## src/rtl/bus_slave_decoder.sv

```systemverilog
// Single-master to N-slave bus decoder with per-slave wait states,
// slave-ready handshake with timeout, registered read mux and error capture.
module bus_slave_decoder #(
    parameter int unsigned ADDR_BUS_WIDTH = 16,
    parameter int unsigned DATA_WIDTH     = 32,
    parameter int unsigned NR_SLAVES      = 4,
    parameter logic [NR_SLAVES*ADDR_BUS_WIDTH-1:0] SLAVE_BASE = '0,
    parameter logic [NR_SLAVES*ADDR_BUS_WIDTH-1:0] SLAVE_MASK = '0,
    parameter logic [NR_SLAVES*4-1:0]              SLAVE_WAIT = '0,
    parameter int unsigned TIMEOUT_WIDTH  = 8
) (
    input  logic                            clk,
    input  logic                            rst,
    input  logic [ADDR_BUS_WIDTH-1:0]       m_addr,
    input  logic [DATA_WIDTH-1:0]           m_out,
    input  logic                            m_write_w,
    input  logic                            m_write_h,
    input  logic                            m_write_b,
    input  logic                            m_rd,
    output logic [DATA_WIDTH-1:0]           m_in,
    output logic                            m_ready,
    output logic                            m_err,
    output logic                            m_busy,
    output logic [ADDR_BUS_WIDTH-1:0]       err_addr,
    output logic [ADDR_BUS_WIDTH-1:0]       s_addr,
    output logic [DATA_WIDTH-1:0]           s_out,
    output logic [NR_SLAVES-1:0]            s_cs,
    output logic                            s_write_w,
    output logic                            s_write_h,
    output logic                            s_write_b,
    input  logic [NR_SLAVES*DATA_WIDTH-1:0] s_in,
    input  logic [NR_SLAVES-1:0]            s_ready
);

    localparam int unsigned SEL_W = (NR_SLAVES > 1) ? $clog2(NR_SLAVES) : 1;
    localparam logic [TIMEOUT_WIDTH-1:0] TO_MAX = '1;

    typedef enum logic [1:0] {ST_IDLE, ST_ACCESS, ST_DONE} state_t;
    typedef enum logic [1:0] {ACC_RD, ACC_WW, ACC_WH, ACC_WB} acc_t;

    state_t                     state_q, state_d;
    acc_t                       acc_q, acc_d;
    logic [SEL_W-1:0]           sel_q, sel_d;
    logic [3:0]                 wait_q, wait_d;
    logic [TIMEOUT_WIDTH-1:0]   to_q, to_d;
    logic [ADDR_BUS_WIDTH-1:0]  s_addr_q, s_addr_d;
    logic [DATA_WIDTH-1:0]      s_out_q, s_out_d;
    logic [NR_SLAVES-1:0]       s_cs_q, s_cs_d;
    logic [DATA_WIDTH-1:0]      m_in_q, m_in_d;
    logic                       m_ready_q, m_ready_d;
    logic                       m_err_q, m_err_d;
    logic [ADDR_BUS_WIDTH-1:0]  err_addr_q, err_addr_d;

    logic [DATA_WIDTH-1:0]      s_in_arr [NR_SLAVES];
    logic [3:0]                 wait_arr [NR_SLAVES];
    logic                       req;
    acc_t                       req_acc;
    logic                       hit;
    logic [SEL_W-1:0]           hit_idx;
    logic                       slave_rdy;
    logic                       complete;
    logic                       abort;

    // Unpack per-slave read data and wait-state tables
    always_comb begin
        for (int i = 0; i < int'(NR_SLAVES); i++) begin
            s_in_arr[i] = s_in[i*DATA_WIDTH +: DATA_WIDTH];
            wait_arr[i] = SLAVE_WAIT[i*4 +: 4];
        end
    end

    // Request classification (writes beat reads, w > h > b) and address decode (lowest index wins)
    always_comb begin
        req     = m_rd | m_write_w | m_write_h | m_write_b;
        req_acc = ACC_RD;
        if (m_write_w)      req_acc = ACC_WW;
        else if (m_write_h) req_acc = ACC_WH;
        else if (m_write_b) req_acc = ACC_WB;
        hit     = 1'b0;
        hit_idx = '0;
        for (int i = int'(NR_SLAVES) - 1; i >= 0; i--) begin
            if ((m_addr & SLAVE_MASK[i*ADDR_BUS_WIDTH +: ADDR_BUS_WIDTH])
                    == SLAVE_BASE[i*ADDR_BUS_WIDTH +: ADDR_BUS_WIDTH]) begin
                hit     = 1'b1;
                hit_idx = SEL_W'(i);
            end
        end
    end

    // Access-phase completion / timeout conditions
    always_comb begin
        slave_rdy = s_ready[sel_q];
        complete  = (state_q == ST_ACCESS) && (wait_q == 4'd0) && slave_rdy;
        abort     = (state_q == ST_ACCESS) && (wait_q == 4'd0) && !slave_rdy && (to_q == TO_MAX);
    end

    // State and datapath registers with synchronous active-low reset
    always_ff @(posedge clk) begin
        if (!rst) begin
            state_q    <= ST_IDLE;
            acc_q      <= ACC_RD;
            sel_q      <= '0;
            wait_q     <= '0;
            to_q       <= '0;
            s_addr_q   <= '0;
            s_out_q    <= '0;
            s_cs_q     <= '0;
            m_in_q     <= '0;
            m_ready_q  <= 1'b0;
            m_err_q    <= 1'b0;
            err_addr_q <= '0;
        end else begin
            state_q    <= state_d;
            acc_q      <= acc_d;
            sel_q      <= sel_d;
            wait_q     <= wait_d;
            to_q       <= to_d;
            s_addr_q   <= s_addr_d;
            s_out_q    <= s_out_d;
            s_cs_q     <= s_cs_d;
            m_in_q     <= m_in_d;
            m_ready_q  <= m_ready_d;
            m_err_q    <= m_err_d;
            err_addr_q <= err_addr_d;
        end
    end

    // Next-state logic
    always_comb begin
        state_d = state_q;
        case (state_q)
            ST_IDLE: begin
                if (req) state_d = hit ? ST_ACCESS : ST_DONE;
            end
            ST_ACCESS: begin
                if (complete || abort) state_d = ST_DONE;
            end
            ST_DONE: state_d = ST_IDLE;
            default: state_d = ST_IDLE;
        endcase
    end

    // Datapath / registered-output next values
    always_comb begin
        acc_d      = acc_q;
        sel_d      = sel_q;
        wait_d     = wait_q;
        to_d       = to_q;
        s_addr_d   = s_addr_q;
        s_out_d    = s_out_q;
        s_cs_d     = s_cs_q;
        m_in_d     = m_in_q;
        m_ready_d  = 1'b0;
        m_err_d    = 1'b0;
        err_addr_d = err_addr_q;
        case (state_q)
            ST_IDLE: begin
                if (req) begin
                    acc_d    = req_acc;
                    s_addr_d = m_addr;
                    s_out_d  = m_out;
                    if (hit) begin
                        sel_d  = hit_idx;
                        s_cs_d = NR_SLAVES'(1) << hit_idx;
                        wait_d = wait_arr[hit_idx];
                        to_d   = '0;
                    end else begin
                        s_cs_d     = '0;
                        m_ready_d  = 1'b1;
                        m_err_d    = 1'b1;
                        m_in_d     = '0;
                        err_addr_d = m_addr;
                    end
                end
            end
            ST_ACCESS: begin
                if (wait_q != 4'd0) begin
                    wait_d = wait_q - 4'd1;
                end else if (slave_rdy) begin
                    if (acc_q == ACC_RD) m_in_d = s_in_arr[sel_q];
                    m_ready_d = 1'b1;
                    s_cs_d    = '0;
                end else if (to_q == TO_MAX) begin
                    m_ready_d  = 1'b1;
                    m_err_d    = 1'b1;
                    m_in_d     = '0;
                    err_addr_d = s_addr_q;
                    s_cs_d     = '0;
                end else begin
                    to_d = to_q + TIMEOUT_WIDTH'(1);
                end
            end
            default: ;
        endcase
    end

    // Write strobes fire only in the completing access cycle
    always_comb begin
        s_write_w = complete && (acc_q == ACC_WW);
        s_write_h = complete && (acc_q == ACC_WH);
        s_write_b = complete && (acc_q == ACC_WB);
    end

    assign m_in     = m_in_q;
    assign m_ready  = m_ready_q;
    assign m_err    = m_err_q;
    assign m_busy   = (state_q != ST_IDLE);
    assign err_addr = err_addr_q;
    assign s_addr   = s_addr_q;
    assign s_out    = s_out_q;
    assign s_cs     = s_cs_q;

endmodule

```

## config.mk

```make
export PLATFORM = ihp-sg13g2
export DESIGN_NAME = bus_slave_decoder
export DESIGN_NICKNAME = d
export VERILOG_FILES = /design/src/rtl/bus_slave_decoder.sv
export SDC_FILE = /design/constraint.sdc
export NUM_CORES = 1
export LEC_CHECK = 0
export ABC_AREA = 1
export BUFFER_PORTS_ARGS = -buffer_cell sg13g2_buf_2
export CAP_MARGIN = 0
export CORE_UTILIZATION = 28
export DETAILED_ROUTE_END_ITERATION = 16
export PLACE_DENSITY = 0.6
export SLEW_MARGIN = 40
export SYNTH_ARGS = -nofsm -noshare
export SYNTH_HDL_FRONTEND = slang
export SYNTH_SLANG_ARGS = --single-unit
```

## constraint.sdc

```tcl
create_clock -name clk -period 1.6 [get_ports clk]
set_clock_uncertainty 0.2 [all_clocks]
set_input_delay 0.32 -clock clk [delete_from_list [all_inputs] [get_ports clk]]
set_output_delay 0.32 -clock clk [all_outputs]
set_load 0.02 [all_outputs]
```

==> parameters.txt, run 1 <==
Parameter                              Value

Floorplan
  Count of inserted tapcells    0
  Number of core rows    50
  Initial core utilization    between 20% and 30%
  Die width    around 230 um
  Core box area    between 30,000 and 40,000 um2
  Die span in y    225 um
  Top-Level Pins    approximately 300
  Floorplan die area    between 50,000 and 60,000 um2

Yosys
  Cells taking the most area after synthesis    dfrbpq_1 55%, nand2_1 8.2%, inv_1 5.8%
  Most common flop cell mapped by yosys    dfrbpq_1
  Post-synthesis register bit count    between 100 and 150
  Mapped Area    between 10,000 and 15,000 um2
  Count of warnings emitted by yosys    1
  Share of the synthesized area in the top cell type    a little under three fifths
  Mean cell area of the mapped netlist    roughly 15 um2
  Dominant cell type by area after synthesis    dfrbpq_1
  Syn Inst Count    679
  Portion of the post-synthesis area used by sequential elements    between 50 and 60%
  Post-synthesis cell type count    23

Place
  Count of buffers inserted at the top-level ports    roughly 190
  Instance area after placement    between 10,000 and 15,000 um2
  Routability-driven placement congestion ratio    between 0.5 and 0.6
  HPWL after detailed placement    18,500 um
  Pre-CTS setup slack    -38.2 ps

Clocking
  Clock latency on the worst-skew pair    approximately 360 ps
  Clk Tree Root Cell    buf_8
  Number of buffers created by CTS    a little under 50
  Clk slew on worst S/H paths    20 ps
  Clock tree from TritonCTS    built
  Number of buffers on the longest clock path    3
  Number of clock sinks seen by CTS    between 100 and 150
  CTS H-tree depth    5

Route
  Antenna viol nets, final    0
  Detail Route Metal3 WL    around 11,000 um
  Routed wl Metal4    389 um
  Wire per inst    about 21 um
  Drt first pass iters    4
  Total wire length after detailed routing    approximately 25,000 um
  Vias    ~5,600
  Post-route DRC violation count    0
  Number of DRC violations after detailed-routing iteration 0    approximately 280
  Ratio of routed vias to standard cells    roughly 4.6
  Total routed wire length on the Metal2 layer    14,100 um

Finish
  Share of the core filled with cells in the final layout    a little under half
  Most common cell after layout, fill and taps aside    buf_2
  Number of diodes added for antenna fixing    0
  Highest-count cells in the layout ignoring fill and taps    205 x buf_2, 120 x inv_1, 115 x tiehi
  Fraction of layout instances using a drive strength above 1    roughly a quarter
  Final design instance area without fill    between 15,000 and 20,000 um2
  Synth-to-Final Area Change    60.9%
  Nets    1,372

Global routing
  Maximum number of pins on one net before global-route repair    17
  Overall overflow remaining after global route    0
  Global Route Metal4 Usage    0%
  Most crowded layer after global routing    Metal2
  All-layer global routing usage    about 6.7%
  Number of global-route vias before repair    5,915
  Initial antenna violation count    0
  Wire length of the first global-routing pass    about 40,000 um
  Metal2 track demand over resource in global routing    17.4%
  GR Layer Usage Metal3    10.3%

Worst setup path
  Ordered cell list for the critical path    nor2_2 -> nand3_1 -> buf_1 -> nor2_2 -> buf_2 -> inv_2 -> nor4_2 -> buf_2
  Data arrival time of the worst path    1250 ps
  Worst R2R End    m_in[0]$_SDFFE_PN0P_
  Type of element capturing the critical path    output port
  Timing endpoint of the critical path    s_write_h
  Register-to-register setup slack    -10 ps
  CP peak stage delay    180 ps
  Reg2reg start    wait_q[0]$_SDFFE_PN0P_
  Critical path class    reg2out
  Worst-path maximum fanout    3
  Worst setup startpoint    wait_q[0]$_SDFFE_PN0P_
  Cells on worst reg2reg path    13
  Highest-delay cell along the critical path    dfrbpq_2
  Type of origin of the critical path    flip-flop
  Data required, critical path    between 1000 and 1500 ps

Timing
  Final number of hold-violating endpoints    0
  Number of max-fanout violations in the final report    1
  Achievable clock frequency    ~0.57 GHz
  Final setup violation count    7
  Fin. max-slew vios    0
  Final total negative setup slack    -466 ps
  Max-Slew Margin vs Limit    between 90% and 100%
  WHS    16.7 ps
  RSZ-0062 raised after global routing    yes
  Fin crit share    111%
  Least setup slack across all paths after layout    -169 ps
  Period minus WS final    1770 ps
  Transition at the pin with the smallest max-transition slack    around 220 ps

Power and ir drop
  Power per standard cell area    between 700 and 800 nW/um2
  Peak supply drop    ~0.0082 V
  Leakage component of the power    1340 nW

Flow run
  Max_cap viols    0

Min path
  Worst min path class    in2reg

Run status
  Failing checks    fanout limit, setup timing
  Status    finished, violations left
## sequential cells by signal (all words and copies together), names as in the netlist, 2 cells and up
signal	cells
wait_q	4
s_addr	16
to_q	8
m_in	32
acc_q	2
state_q	2
err_addr	16
s_out	32
## cells in the mapped netlist, drive strengths merged, types with 2 or more instances
cell    count
nor3       21
dfrbpq    115
nand3      49
inv       110
a21oi      62
nand2     128
nor2       50
buf        46
nor2b      34
and2        2
o21ai      56
## layer usage
layer	vias up	share of wire, %
Metal2	2367	56
Metal5	-	0
Metal4	0	1.6
Metal3	77	42
Metal1	3115	-
## per-stage QoR
step | instances | power [W]
2_1_floorplan | 795 | 0.00610
3_3_place_gp | 1030 | 0.00702
3_5_place_dp | 1030 | 0.00705
4_1_cts | 1209 | 0.0116
5_1_grt | 1197 | 0.0121
6_report | 1197 | 0.0115
## cell families after synthesis
family                 Yosys count  share of synthesized area, %
AND/OR/NAND/NOR                287                          23.0
buffers and inverters          156                          10.7
AO/OA/AOI/OAI                  119                          10.7
flip-flops                     115                          55.5
other                            2                         0.143
## area by class of cell
type	count	area, um2
Clock inverter	13	70.8
Inverter	110	608
Tie cell	118	856
Timing Repair Buffer	386	4190
Clock buffer	49	1500
Multi-Input combinational cell	406	3480
Sequential cell	115	5640
Fill cell	2211	19600
## worst min path at each step
stage,start,endpoint,slack [ps],cells past startpoint
CTS,s_in[18],m_in[18]$_SDFFE_PN0P_,4,4
detailed placement,wait_q[3]$_SDFFE_PN0P_,wait_q[3]$_SDFFE_PN0P_,80,2
global route,s_in[18],m_in[18]$_SDFFE_PN0P_,10,4
floorplan,wait_q[3]$_SDFFE_PN0P_,wait_q[3]$_SDFFE_PN0P_,60,2
finish,s_in[18],m_in[18]$_SDFFE_PN0P_,20,4
global placement,wait_q[3]$_SDFFE_PN0P_,wait_q[3]$_SDFFE_PN0P_,70,2
## timing repair
item,CTS,global route
gates resized for setup,23,7
cloned,0,0
pin swaps,9,3
hold buffers,81,0
endpoints found under the hold margin,80,0
setup endpoints to repair,21,70
setup buffers,40,4
## critical path, delay by kind of cell, from the launching register on
kind | cells | cell delay [ps]
flip-flops | 1 | 180
AND/OR/NAND/NOR | 4 | 330
buffers and inverters | 4 | 370
## power by group
| group | switching (W) | internal [W] | total (W) |
|---|---|---|---|
| registers | 0.000200 | 0.00465 | 0.00485 |
| clock network | 0.00117 | 0.00298 | 0.00415 |
| logic | 0.00136 | 0.00111 | 0.00247 |
| total | 0.00272 | 0.00874 | 0.0115 |
(Power assumes the default switching activity.)
==> run 2, diff against run 1 <==
Settings changed: CORE_UTILIZATION 28 to 35, PLACE_DENSITY 0.6 to 0.7.
==> run 2 against run 1 <==
The run still ends with fanout limit, setup timing unresolved. Global-route usage up 1.2 points. Via count increased by 2.4%. Sequential share of layout area shrank 0.19 points. Critical path depth down 1. Clock-buffer cell count unchanged. Wire length rose by 0.91%. Maximum frequency increased by 2.3%. Die area shrank 17%. Clock power is essentially flat. Combinational power barely moved. Utilization rose by 13 points.
==> parameters.txt, run 2 (synthesis results as in run 1) <==
Parameter                              Value

Finish
  Most common cell after layout, fill and taps aside    buf_2
  Area taken by flip-flops and latches    5640 um2
  Number of diodes added for antenna fixing    0
  Highest-count cells in the layout ignoring fill and taps    205 x buf_2, 120 x inv_1, 115 x tiehi
  Combined area of the multi-input logic cells    about 3500 um2
  Nets    approximately 1,400
  Share of the core filled with cells in the final layout    around three fifths
  Filler cell count    approximately 1,500
  Synth-to-Final Area Change    61.8%
  Fraction of layout instances using a drive strength above 1    approximately 27%

Worst setup path
  Cell depth of the worst setup path    7
  CP peak stage delay    between 150 and 200 ps
  Type of element capturing the critical path    output port
  Highest-delay cell along the critical path    dfrbpq_1
  Cells on worst reg2reg path    13
  Count of buffer and inverter cells on the critical path    4
  Worst R2R End    m_in[20]$_SDFFE_PN0P_
  Critical path class    reg2out
  Data required, critical path    between 1000 and 1500 ps
  Register-to-register setup slack    roughly 30 ps
  Reg2reg start    wait_q[2]$_SDFFE_PN0P_
  Timing endpoint of the critical path    s_write_h
  Worst setup startpoint    wait_q[2]$_SDFFE_PN0P_
  Ordered cell list for the critical path    inv_1 -> nand3_1 -> buf_2 -> nor2_2 -> inv_2 -> nor4_2 -> buf_2
  Data arrival time of the worst path    around 1200 ps
  Type of origin of the critical path    flip-flop
  Crit-path most repeated cell    buf_2
  Worst-path maximum fanout    3
  Family of cells with the greatest summed delay on the critical path    buffers and inverters

Clocking
  Clock tree from TritonCTS    built
  CTS H-tree depth    5
  Number of buffers on the longest clock path    3
  Clk slew on worst S/H paths    20 ps
  Number of clock sinks seen by CTS    between 100 and 150
  Number of buffers created by CTS    approximately 50
  Clk Tree Root Cell    buf_8
  Clock latency on the worst-skew pair    around 360 ps

Route
  Routed wl Metal4    around 640 um
  Total wire length after detailed routing    25,200 um
  Detail Route Metal3 WL    slightly above 10,000 um
  Post-route DRC violation count    0
  Drt first pass iters    4
  Ratio of routed vias to standard cells    4.78
  Number of DRC violations after detailed-routing iteration 0    between 200 and 250
  Vias    5,693
  Antenna viol nets, final    0
  Wire per inst    ~21 um
  Total routed wire length on the Metal2 layer    roughly 14,000 um

Power and ir drop
  Share of total power in the clock network    approximately 36%
  Peak supply drop    0.0156 V
  Share of power burned in combinational logic    between 20% and 30%
  Internal power    0.00874 W
  Post-layout total power    0.0115 W
  Net switching power    0.00272 W
  Reg power frac    42.3%
  Power per standard cell area    roughly 700 nW/um2
  Leakage component of the power    about 900 nW
  Share of total power consumed by net switching    between 20% and 30%

Min path
  Number of stages on the worst hold path    4
  Worst min path class    in2reg

Timing
  Fin crit share    108%
  Transition at the pin with the smallest max-transition slack    between 200 and 300 ps
  Final setup violation count    3
  Fin. max-slew vios    0
  Number of max-fanout violations in the final report    1
  Max-Slew Margin vs Limit    88.9%
  Least setup slack across all paths after layout    -129 ps
  RSZ-0062 raised after global routing    yes
  Final number of hold-violating endpoints    0
  Period minus WS final    approximately 1700 ps
  Achievable clock frequency    just under 0.6 GHz

Run status
  Status    finished, violations left
  Failing checks    fanout limit, setup timing

Global routing
  Overall overflow remaining after global route    0
  Initial antenna violation count    0
  All-layer global routing usage    between 7 and 8%
  Maximum number of pins on one net before global-route repair    17
  Number of global-route vias before repair    between 5,000 and 6,000
  Wire length of the first global-routing pass    38,100 um

Floorplan
  Core box area    approximately 28,000 um2
  Floorplan die area    42,200 um2
  Number of core rows    44
  Initial core utilization    35.9%
  Die width    205 um
  Count of inserted tapcells    0
  Top-Level Pins    292
  Die span in y    around 210 um

Place
  Count of buffers inserted at the top-level ports    approximately 190
  Routability-driven placement congestion ratio    0.541
  HPWL after detailed placement    ~18,000 um

Flow run
  Max_cap viols    0
## run 2: layer usage
metal	track usage [%]	share of wire [%]	vias to the layer above
Metal4	0.211	2.6	0
Metal1	-	-	3115
Metal3	11.7	40	109
Metal5	0	0	-
Metal2	20.9	57	2469
## run 2: worst min-delay path by stage
| stage | end | slack, ps | startpoint |
|---|---|---|---|
| after floorplan | wait_q[3]$_SDFFE_PN0P_ | 60 | wait_q[3]$_SDFFE_PN0P_ |
| after global placement | s_out[19]$_SDFFE_PN0P_ | 70 | s_out[19]$_SDFFE_PN0P_ |
| after detailed placement | s_out[15]$_SDFFE_PN0P_ | 80 | s_out[15]$_SDFFE_PN0P_ |
| after CTS | m_in[3]$_SDFFE_PN0P_ | 3 | s_in[3] |
| after global routing | m_in[1]$_SDFFE_PN0P_ | 10 | s_in[1] |
| final | m_in[1]$_SDFFE_PN0P_ | 20 | s_in[1] |
## run 2: timing repair
item                       CTS  global route
setup buffers                5            13
hold endpoints to repair    81             1
setup endpoints to repair    3            50
gates resized for setup      9            32
pin swaps                    5             6
hold buffers                81             1
## run 2: metrics by stage
step | area (um2) | cells | TNS [ps] | worst slack (ps) | hold WS, ps
4_1_cts | 16200 | 1178 | -389 | -133 | 3.11
2_1_floorplan | 11000 | 795 | 0 | 168 | 58.2
3_5_place_dp | 13200 | 1032 | -930 | -52.4 | 79.0
6_report | 16400 | 1192 | -271 | -129 | 20.2
5_1_grt | 16400 | 1192 | -2900 | -236 | 13.2
3_3_place_gp | 13200 | 1031 | -249 | -20.4 | 74.5
## run 2: power groups by stage
stage               combinational, W  clock [W]  sequential [W]
detailed placement           0.00219          0         0.00488
CTS                          0.00236    0.00418         0.00485
finish                       0.00249    0.00413         0.00485
floorplan                   0.000983          0         0.00511
global route                 0.00274    0.00433         0.00489
global placement             0.00216          0         0.00486
## run 2: tightest hold or removal path, delay by kind of cell
family                 cells  cell delay, ps
and+or+nand+nor            3             170
buffers and inverters      1              60
## run 2: final cells by class
type | count | share of cell area (%)
Timing Repair Buffer | 381 | 25.6
Sequential cell | 115 | 34.3
Tie cell | 118 | 5.21
Clock buffer | 49 | 9.15
Multi-Input combinational cell | 406 | 21.6
Inverter | 110 | 3.70
Clock inverter | 13 | 0.431
==> run 3, diff against run 2 <==
Settings changed: ABC_AREA 1 to unset, PLACE_DENSITY 0.7 to 0.71.
==> run 3 against run 2 <==
The run still ends with fanout limit, setup timing unresolved. Sequential power decreased by 13%. Clock power barely moved. Area after synthesis down 3.0%. First-iteration DRC count did not move. Sequential cell count did not move. Wire length increased by 5.4%. Non-clock buffer count shrank 11. Critical path type unchanged. Largest power group unchanged.
==> parameters.txt, run 3 <==
Parameter                              Value

Run status
  Status    finished, violations left
  Failing checks    fanout limit, setup timing

Yosys
  Leading cell types by count after synthesis    125 x nand2_1, 115 x dfrbpq_1, 75 x nand3_1, 71 x a21oi_1, 49 x buf_1
  Syn Inst Count    between 500 and 600
  Dominant cell type by area after synthesis    dfrbpq_1
  Post-synthesis cell type count    29
  Share of the synthesized area in the top cell type    roughly 57%
  Mapped Area    roughly 10000 um2
  Mux cell area share after synthesis    less than 1%
  Portion of the post-synthesis area used by sequential elements    a little under three fifths
  Dominant cell by count in the synthesized netlist    nand2_1
  Count of warnings emitted by yosys    1
  Post-synthesis register bit count    approximately 120
  Cells taking the most area after synthesis    dfrbpq_1 57%, nand2_1 9.2%, nand3_1 6.9%
  Fraction of the mapped netlist area in simple logic gates    25.0%
  Share of the synthesized netlist area taken by xor and xnor gates    0%
  Most common flop cell mapped by yosys    dfrbpq_1
  Dominant combinational cell family by area after synthesis    simple AND/OR/NAND/NOR gates
  Mean cell area of the mapped netlist    between 15 and 20 um2
  Post-synthesis compound-gate area fraction    a little under an eighth

Worst setup path
  Worst-path maximum fanout    5
  Highest-delay cell along the critical path    or4_1
  Critical path class    reg2out
  Register-to-register setup slack    about 130 ps
  Type of element capturing the critical path    output port
  Worst R2R End    err_addr[8]$_SDFFE_PN0P_
  Reg2reg start    to_q[5]$_SDFFE_PN0P_
  Count of buffer and inverter cells on the critical path    1
  Family of cells with the greatest summed delay on the critical path    simple AND/OR/NAND/NOR gates
  Data required, critical path    about 1100 ps
  Cells on worst reg2reg path    5
  CP peak stage delay    between 200 and 250 ps
  Worst setup startpoint    wait_q[3]$_SDFFE_PN0P_
  Data arrival time of the worst path    around 1200 ps
  Ordered cell list for the critical path    or4_1 -> nor2_2 -> and4_2 -> buf_8
  Type of origin of the critical path    flip-flop

Finish
  Nets    1,264
  Area taken by flip-flops and latches    between 5000 and 6000 um2
  Number of diodes added for antenna fixing    0
  Most common cell after layout, fill and taps aside    buf_2
  Final design instance area without fill    15,900 um2
  Synth-to-Final Area Change    61.0%
  Filler cell count    ~1,500
  Finished Layout Cells    ~1,100
  Combined area of the multi-input logic cells    ~3700 um2
  Fraction of layout instances using a drive strength above 1    between 20% and 30%
  Highest-count cells in the layout ignoring fill and taps    204 x buf_2, 125 x nand2_1, 115 x tiehi

Route
  Antenna viol nets, final    0
  Wire per inst    ~24 um
  Vias    approximately 5,800
  Ratio of routed vias to standard cells    5.30
  Post-route DRC violation count    0
  Total wire length after detailed routing    ~27,000 um
  Drt first pass iters    4
  Number of DRC violations after detailed-routing iteration 0    ~220

Global routing
  Wire length of the first global-routing pass    between 40,000 and 50,000 um
  Initial antenna violation count    0
  Number of global-route vias before repair    5,855
  Overall overflow remaining after global route    0
  All-layer global routing usage    under 10%
  Maximum number of pins on one net before global-route repair    17

Power and ir drop
  Post-layout total power    between 0.009 and 0.01 W
  Peak supply drop    around 0.019 V
  Power per standard cell area    587 nW/um2
  Leakage component of the power    roughly 880 nW

Floorplan
  Floorplan die area    41,100 um2
  Count of inserted tapcells    0
  Die width    between 200 and 250 um
  Top-Level Pins    just under 300
  Core box area    between 20,000 and 30,000 um2
  Number of core rows    44
  Initial core utilization    about 35%
  Die span in y    between 200 and 250 um

Timing
  Least setup slack across all paths after layout    -82.9 ps
  Max-Slew Margin vs Limit    between 80% and 90%
  RSZ-0062 raised after global routing    yes
  Transition at the pin with the smallest max-transition slack    between 300 and 400 ps
  Final total negative setup slack    -185 ps
  Achievable clock frequency    about 0.59 GHz
  Period minus WS final    around 1700 ps
  Number of max-fanout violations in the final report    1
  Fin. max-slew vios    0
  Final number of hold-violating endpoints    0
  WHS    a little under 30 ps
  Fin crit share    105%
  Final setup violation count    3

Clocking
  Clock tree from TritonCTS    built
  Number of clock sinks seen by CTS    approximately 120
  Clk slew on worst S/H paths    20 ps
  Number of buffers on the longest clock path    3
  Clk Tree Root Cell    buf_8
  CTS H-tree depth    5
  Number of buffers created by CTS    49
  Clock latency on the worst-skew pair    370 ps

Min path
  Min-Delay Startpoint    m_write_h
  Sink of the worst hold path    acc_q[0]$_SDFFE_PN0P_
  Number of stages on the worst hold path    4
  Worst min path class    in2reg

Place
  Count of buffers inserted at the top-level ports    189
  HPWL after detailed placement    approximately 18,000 um
  Total placed cells including tap cells    slightly above 900
  Instance area after placement    roughly 13,000 um2
  Routability-driven placement congestion ratio    between 0.5 and 0.6

Flow run
  Max_cap viols    0
[run 3: cell count changes after synthesis, moves of 14 or more]
cell / delta
a22oi_1: +23
buf_1: +20
nor2_1: -30
inv_1: -96
nor2b_1: -32
o21ai_1: -36
nand3_1: +26
nand4_1: +14
nor3_1: -14
and2_1: +21
[run 3: per-layer routing]
layer   vias to the layer above  wire (um)  global-route usage [%]
Metal3                      150      11300                    13.0
Metal1                     3025          -                       -
Metal2                     2599      14600                    22.3
Metal5                        -         13                       0
Metal4                        2        672                   0.119
[run 3: worst reg2reg max path, stage by stage (launching register included)]
cell and delay, ps:
dfrbpq_1 210, and4_1 220, nand3_1 280, buf_1 210
o21ai_1 130, a21oi_1 90
[run 3: logic make-up after synthesis]
kind of cell,after synthesis
AOI/OAI and AO/OA,121
buffers and inverters,71
DFF,115
muxes,2
other,2
and+or+nand+nor,288
[run 3: repair_timing]
item                                   CTS  global route
setup buffers                           10            10
hold buffers                            81             0
pin swaps                                4             5
gates resized for setup                  7             8
setup endpoints to repair                3            85
endpoints found under the hold margin   82             0
[run 3: worst max path at each step]
stage	end	slack, ps	cells past startpoint
after detailed placement	s_out[27]$_SDFFE_PN0P_	-40	8
after global placement	s_out[29]$_SDFFE_PN0P_	-20	8
after global routing	s_write_w	-190	5
after floorplan	s_write_w	30	6
after CTS	s_write_h	-110	4
final	s_write_h	-80	4
[run 3: through the flow]
stage,utilization [%],worst slack (ps)
5_1_grt,57.1,-189
4_1_cts,56.8,-111
3_3_place_gp,45.9,-18.2
2_1_floorplan,-,34.3
6_report,57.1,-82.9
3_5_place_dp,45.9,-41.7
[run 3: area by class of cell]
type                       count  share of cell area (%)
clock buffer                  49                    9.49
clock inverter                13                   0.446
inverter                      13                   0.446
multi-input combinational    411                    23.3
sequential                   115                    35.6
tie                          118                    5.40
timing repair buffer         370                    25.3
[run 3: report_power, final]
group	internal [W]	switching, W	total [W]
Clock	0.00298	0.00116	0.00414
Sequential	0.00414	0.0000753	0.00421
Combinational	0.000441	0.000510	0.000951
Total	0.00756	0.00174	0.00930
